==> src/rtl/dn_result_fifo.sv <==
// Result FIFO between the delay-estimation core (dn) and the SPI serialiser; flushed on every head_flag rising edge.
// Optional `DN_RESULT_FIFO_TAG_EN adds a per-entry 4-bit frame tag on dout_tag.
module dn_result_fifo #(
    parameter int WIDTH = 14,
    parameter int DEPTH = 8,
    parameter int AW    = 3
) (
    input  logic             clk,
    input  logic             rst,
    input  logic             head_flag,
    input  logic [WIDTH-1:0] din,
    input  logic             din_valid,
    input  logic             rd_req,
    output logic [WIDTH-1:0] dout,
    output logic             dout_valid,
    output logic             empty,
    output logic             full,
    output logic [AW:0]      count,
    output logic             ovf,
    output logic             udf,
    output logic             dbg_state
`ifdef DN_RESULT_FIFO_TAG_EN
    ,output logic [3:0]      dout_tag
`endif
);

    // Handshake: din_valid is a one-cycle push qualifier with no backpressure (drops set ovf);
    // rd_req pops when not empty and the word appears with a dout_valid pulse one cycle later.
    typedef enum logic {S_IDLE = 1'b0, S_RUN = 1'b1} state_t;

    localparam logic [AW:0]   CNT_ONE  = (AW+1)'(1);
    localparam logic [AW:0]   CNT_FULL = (AW+1)'(DEPTH);
    localparam logic [AW-1:0] PTR_ONE  = AW'(1);

    state_t           r_state;
    state_t           w_state_nxt;
    logic             r_head_q;
    logic [AW-1:0]    r_wr_ptr;
    logic [AW-1:0]    r_rd_ptr;
    logic [AW:0]      r_count;
    logic [AW:0]      w_count_nxt;
    logic             r_empty;
    logic             r_full;
    logic             r_ovf;
    logic             r_udf;
    logic [WIDTH-1:0] r_dout;
    logic             r_dout_valid;
    logic [WIDTH-1:0] r_mem [DEPTH];

    logic             w_head_rise;
    logic             w_run;
    logic             w_wr;
    logic             w_rd;
    logic             w_mem_we;
    logic [AW-1:0]    w_mem_addr;

    assign w_head_rise = head_flag & ~r_head_q;
    // A flush cycle overrides normal traffic, so RUN-mode reads/writes are masked by the rising edge.
    assign w_run       = (r_state == S_RUN) & ~w_head_rise;
    assign w_rd        = w_run & rd_req & ~r_empty;
    assign w_wr        = w_run & din_valid & (~r_full | rd_req);
    assign w_mem_we    = w_head_rise ? din_valid : w_wr;
    assign w_mem_addr  = w_head_rise ? '0 : r_wr_ptr;

    always_comb begin
        w_state_nxt = r_state;
        if (w_head_rise) begin
            w_state_nxt = S_RUN;
        end
    end

    always_comb begin
        w_count_nxt = r_count;
        if (w_head_rise) begin
            w_count_nxt = din_valid ? CNT_ONE : '0;
        end else if (w_wr && !w_rd) begin
            w_count_nxt = r_count + CNT_ONE;
        end else if (w_rd && !w_wr) begin
            w_count_nxt = r_count - CNT_ONE;
        end
    end

    always_ff @(posedge clk) begin
        if (w_mem_we) begin
            r_mem[w_mem_addr] <= din;
        end
    end

    always_ff @(posedge clk) begin
        if (rst) begin
            r_state      <= S_IDLE;
            r_head_q     <= 1'b0;
            r_wr_ptr     <= '0;
            r_rd_ptr     <= '0;
            r_count      <= '0;
            r_empty      <= 1'b1;
            r_full       <= 1'b0;
            r_ovf        <= 1'b0;
            r_udf        <= 1'b0;
            r_dout       <= '0;
            r_dout_valid <= 1'b0;
        end else begin
            r_state      <= w_state_nxt;
            r_head_q     <= head_flag;
            r_count      <= w_count_nxt;
            r_empty      <= (w_count_nxt == '0);
            r_full       <= (w_count_nxt == CNT_FULL);
            r_dout_valid <= w_rd;
            if (w_rd) begin
                r_dout <= r_mem[r_rd_ptr];
            end
            if (w_head_rise) begin
                r_wr_ptr <= din_valid ? PTR_ONE : '0;
                r_rd_ptr <= '0;
                r_ovf    <= 1'b0;
                r_udf    <= 1'b0;
            end else begin
                if (w_wr) begin
                    r_wr_ptr <= r_wr_ptr + PTR_ONE;
                end
                if (w_rd) begin
                    r_rd_ptr <= r_rd_ptr + PTR_ONE;
                end
                if (w_run && din_valid && r_full && !rd_req) begin
                    r_ovf <= 1'b1;
                end
                if (w_run && rd_req && r_empty) begin
                    r_udf <= 1'b1;
                end
            end
        end
    end

`ifdef DN_RESULT_FIFO_TAG_EN
    logic [3:0] r_frame;
    logic [3:0] r_tag_out;
    logic [3:0] r_tag_mem [DEPTH];
    logic [3:0] w_frame_nxt;

    assign w_frame_nxt = w_head_rise ? (r_frame + 4'd1) : r_frame;

    always_ff @(posedge clk) begin
        if (w_mem_we) begin
            r_tag_mem[w_mem_addr] <= w_frame_nxt;
        end
    end

    always_ff @(posedge clk) begin
        if (rst) begin
            r_frame   <= 4'd0;
            r_tag_out <= 4'd0;
        end else begin
            r_frame <= w_frame_nxt;
            if (w_rd) begin
                r_tag_out <= r_tag_mem[r_rd_ptr];
            end
        end
    end

    assign dout_tag = r_tag_out;
`endif

    assign dout       = r_dout;
    assign dout_valid = r_dout_valid;
    assign empty      = r_empty;
    assign full       = r_full;
    assign count      = r_count;
    assign ovf        = r_ovf;
    assign udf        = r_udf;
    assign dbg_state  = r_state;

endmodule
==> config.mk <==
export PLATFORM = asap7
export DESIGN_NAME = dn_result_fifo
export DESIGN_NICKNAME = d
export VERILOG_FILES = /design/src/rtl/dn_result_fifo.sv
export SDC_FILE = /design/constraint.sdc
export NUM_CORES = 1
export LEC_CHECK = 0
export BUFFER_PORTS_ARGS = -buffer_cell BUFx2_ASAP7_75t_R
export CORE_UTILIZATION = 45
export CORNER = TC
export CTS_CLUSTER_DIAMETER = 40
export CTS_CLUSTER_SIZE = 30
export DETAILED_ROUTE_END_ITERATION = 16
export PLACE_DENSITY = 0.67
export SLEW_MARGIN = 30
export SYNTH_ARGS = -nofsm -noshare
export SYNTH_HDL_FRONTEND = slang
export SYNTH_SLANG_ARGS = --single-unit
==> constraint.sdc <==
# times in ps, capacitances in fF
create_clock -name clk -period 330 [get_ports clk]
set_input_delay 33 -clock clk [delete_from_list [all_inputs] [get_ports clk]]
set_output_delay 33 -clock clk [all_outputs]
set_load 5 [all_outputs]
==> results.md <==
* Setup ws final at 14.58 ps
* Synth unique cells at 36
* Fin. max-slew vios at 0
* First-pass GRT wire length at 2830 um
* Die area at 273.2 um2
* CTS tree: built
* Final Util at 0.5221
* CP max FO at 19
* Post-Syn Nets at 766
* Crit path kind: reg -> reg
* Post-place setup slack at 2.604 ps
* Arrival time at the worst endpoint at 386 ps
* DR WL/cell at 1.898 um
* CP Launch Type: flip-flop
* PD cells at 11650 nW/um2
* Final Hold Viols at 0
* Worst setup EP type: flip-flop
* Critical R2R Capture: r_mem[3][5]$_DFFE_PP_
* Max-cap violations at 0
* Clock latency on the worst-skew pair at 86 ps
* Chip height at 16.53 um
* Global-route M4 utilization at 0.02389
* Post-layout nets at 841
* Post-CTS Resized at 0
* Core footprint at 207.1 um2
* Final min period at 315.4 ps
* DR pass1 iterations at 4
* Clock network power share at 0.419
* Total GRT Usage at 0.08254
* CTS root buffer: BUFx4
* Sequential area share after synthesis at 0.4390
* Internal power at 950.6 uW
* Finished Layout Cells at 941
* Most used routing layer: M2
* Vias/cell at 6.810
* Row cnt at 53
* Starting Density at 0.4587
* Leakage power at 103.1 nW
* Sequential power share at 0.471
* Final setup TNS at 0 ps
* Hold Crit Start: head_flag
* Clock transition at path regs at 16 ps
* Post-route DRC at 0
* I/O pin count at 43
* H-tree Lvls at 4
* Mapped cell area at 94.99 um2
* Post-Route WL at 1786 um
* Setup violators final at 0
* Largest net degree at the start of global routing at 67
* Comb pwr share at 0.110
* Least-Margin Pin Slew at 143.5 ps
* DR iter-0 viols at 137
* CP required at 401 ps
* Routing usage on M3 at 0.1652
* Commonest non-fill, non-tap cells in the layout: DFFHQNx1, AO21x1, NOR2x1
* Clk_skew at 7.607 ps
* Share of layout cells above drive strength 1 at 0.3126
* Yosys reg bits at 143
* M2 usage at 0.1930
* Period utilization at 0.9558
* Hold Path Class: in -> reg
* Antenna cells at 0
* Status: finished clean
* Worst Hold Path EP: r_wr_ptr[2]$_SDFFE_PP0P_
* Commonest non-fill, non-tap cell in the layout: DFFHQNx1
* Switching Power at 309.2 uW
* Via count at 6408
* Vias in the first global route at 5887
* Gpl congestion at 0.5578
* Routed Antenna Nets at 0
* Clock sinks at 143
* Dpl hpwl at 1131 um
* Area growth syn-to-layout at 13.83%
* CTS buffer count at 17
* Peak VDD IR at 4.246 mV
* Clock Tree Buf Depth at 2
* Port bufs at 42
* Fin Hold WS at 6.347 ps
* Synth Instances at 747
* Yosys Warn Count at 1
* Worst hold path depth at 4
* Switching portion of total power at 0.2454
* RSZ-0062 raised after global routing: false
* Reg2reg start: r_head_q$_SDFF_PP0_
* Syn_area_per_cell at 0.1272 um2
* Fmax at 3170 MHz
* R2R cell count at 7
* Die W at 16.53 um
* Overflow after GRT at 0
* Placed Cells at 865
* Reg2reg setup slack at 15 ps
* Worst rel slew slack at 0.5515
[cells by family after synthesis]
| logic type | synth area share |
|---|---|
| AO/OA/AOI/OAI | 0.2270 |
| flip-flops | 0.4390 |
| XOR/XNOR | 0.008442 |
| buffers and inverters | 0.09363 |
| AND/OR/NAND/NOR | 0.2319 |
[worst max-delay path by stage]
stage | start | end | depth (start not counted)
floorplan | r_head_q$_SDFF_PP0_ | full$_SDFF_PP0_ | 6
CTS | r_head_q$_SDFF_PP0_ | r_mem[3][11]$_DFFE_PP_ | 7
global route | r_head_q$_SDFF_PP0_ | r_mem[3][2]$_DFFE_PP_ | 7
global placement | r_head_q$_SDFF_PP0_ | r_mem[3][9]$_DFFE_PP_ | 7
finish | r_head_q$_SDFF_PP0_ | r_mem[3][5]$_DFFE_PP_ | 7
detailed placement | r_head_q$_SDFF_PP0_ | r_mem[3][11]$_DFFE_PP_ | 7
[synth_stat cells (all sizes together)]
cell type | count | area share
AND2 | 10 | 0.011
AND3 | 9 | 0.0097
AND4 | 6 | 0.0066
AND5 | 1 | 0.0012
AO21 | 117 | 0.11
AO221 | 1 | 0.0015
AO32 | 3 | 0.0037
AOI21 | 1 | 0.0012
AOI211 | 1 | 0.0018
BUF | 52 | 0.053
DFFHQN | 143 | 0.44
INV | 88 | 0.041
NAND2 | 75 | 0.069
NAND3 | 1 | 0.0017
NOR2 | 104 | 0.096
OA21 | 19 | 0.020
OA211 | 71 | 0.087
OAI21 | 2 | 0.0025
OR2 | 2 | 0.0018
OR3 | 31 | 0.029
OR4 | 4 | 0.0045
OR5 | 1 | 0.0012
XNOR2 | 5 | 0.0084
[routing by layer]
metal,part of all wire,wire [um]
M7,0,0
M6,0,0
M5,0.015,26
M4,0.092,164
M3,0.49,869
M2,0.41,726
[power groups by stage]
stage                     clock network (mW)  logic (mW)  registers (mW)
after floorplan                            0       0.111           0.606
after global placement                     0       0.128           0.609
after detailed placement                   0       0.129           0.609
after CTS                              0.532       0.138           0.593
after global routing                   0.549       0.146           0.594
final                                  0.528       0.139           0.593
[through the flow]
step	instance area, um2	total power [mW]
2_1_floorplan	94.99	0.7169
3_3_place_gp	98.47	0.7363
3_5_place_dp	98.47	0.7383
4_1_cts	107.8	1.263
5_1_grt	108.1	1.289
6_report	108.1	1.260
[timing repair]
action | in CTS | in global routing
setup endpoints to repair | 0 | 9
endpoints found under the hold margin | 118 | 7
hold buffers | 40 | 1
setup buffers | 0 | 3
[worst max-delay path, cell delays in order, from the launching register on]
cell      delay [ps]
DFFHQNx1          56
AND2x4            31
OR4x1             54
OR3x2             49
OR2x2             29
BUFx3             35
NAND2x1           19
OA21x2            23
[cell type report]
class | count | area (um2)
fill | 1008 | 98.97
sequential | 143 | 41.73
inverter | 88 | 3.864
clock buffer | 22 | 4.534
timing repair buffer | 108 | 8.646
tap | 106 | 3.091
clock inverter | 10 | 1.866
multi-input combinational | 464 | 44.40
[sequential cells by signal (all words and copies together) (netlist names)]
name,count
udf,1
dout,14
r_head_q,1
r_rd_ptr,3
full,1
dout_valid,1
ovf,1
count,4
r_wr_ptr,3
r_mem,112
empty,1
dbg_state,1
(Power assumes the default switching activity.)
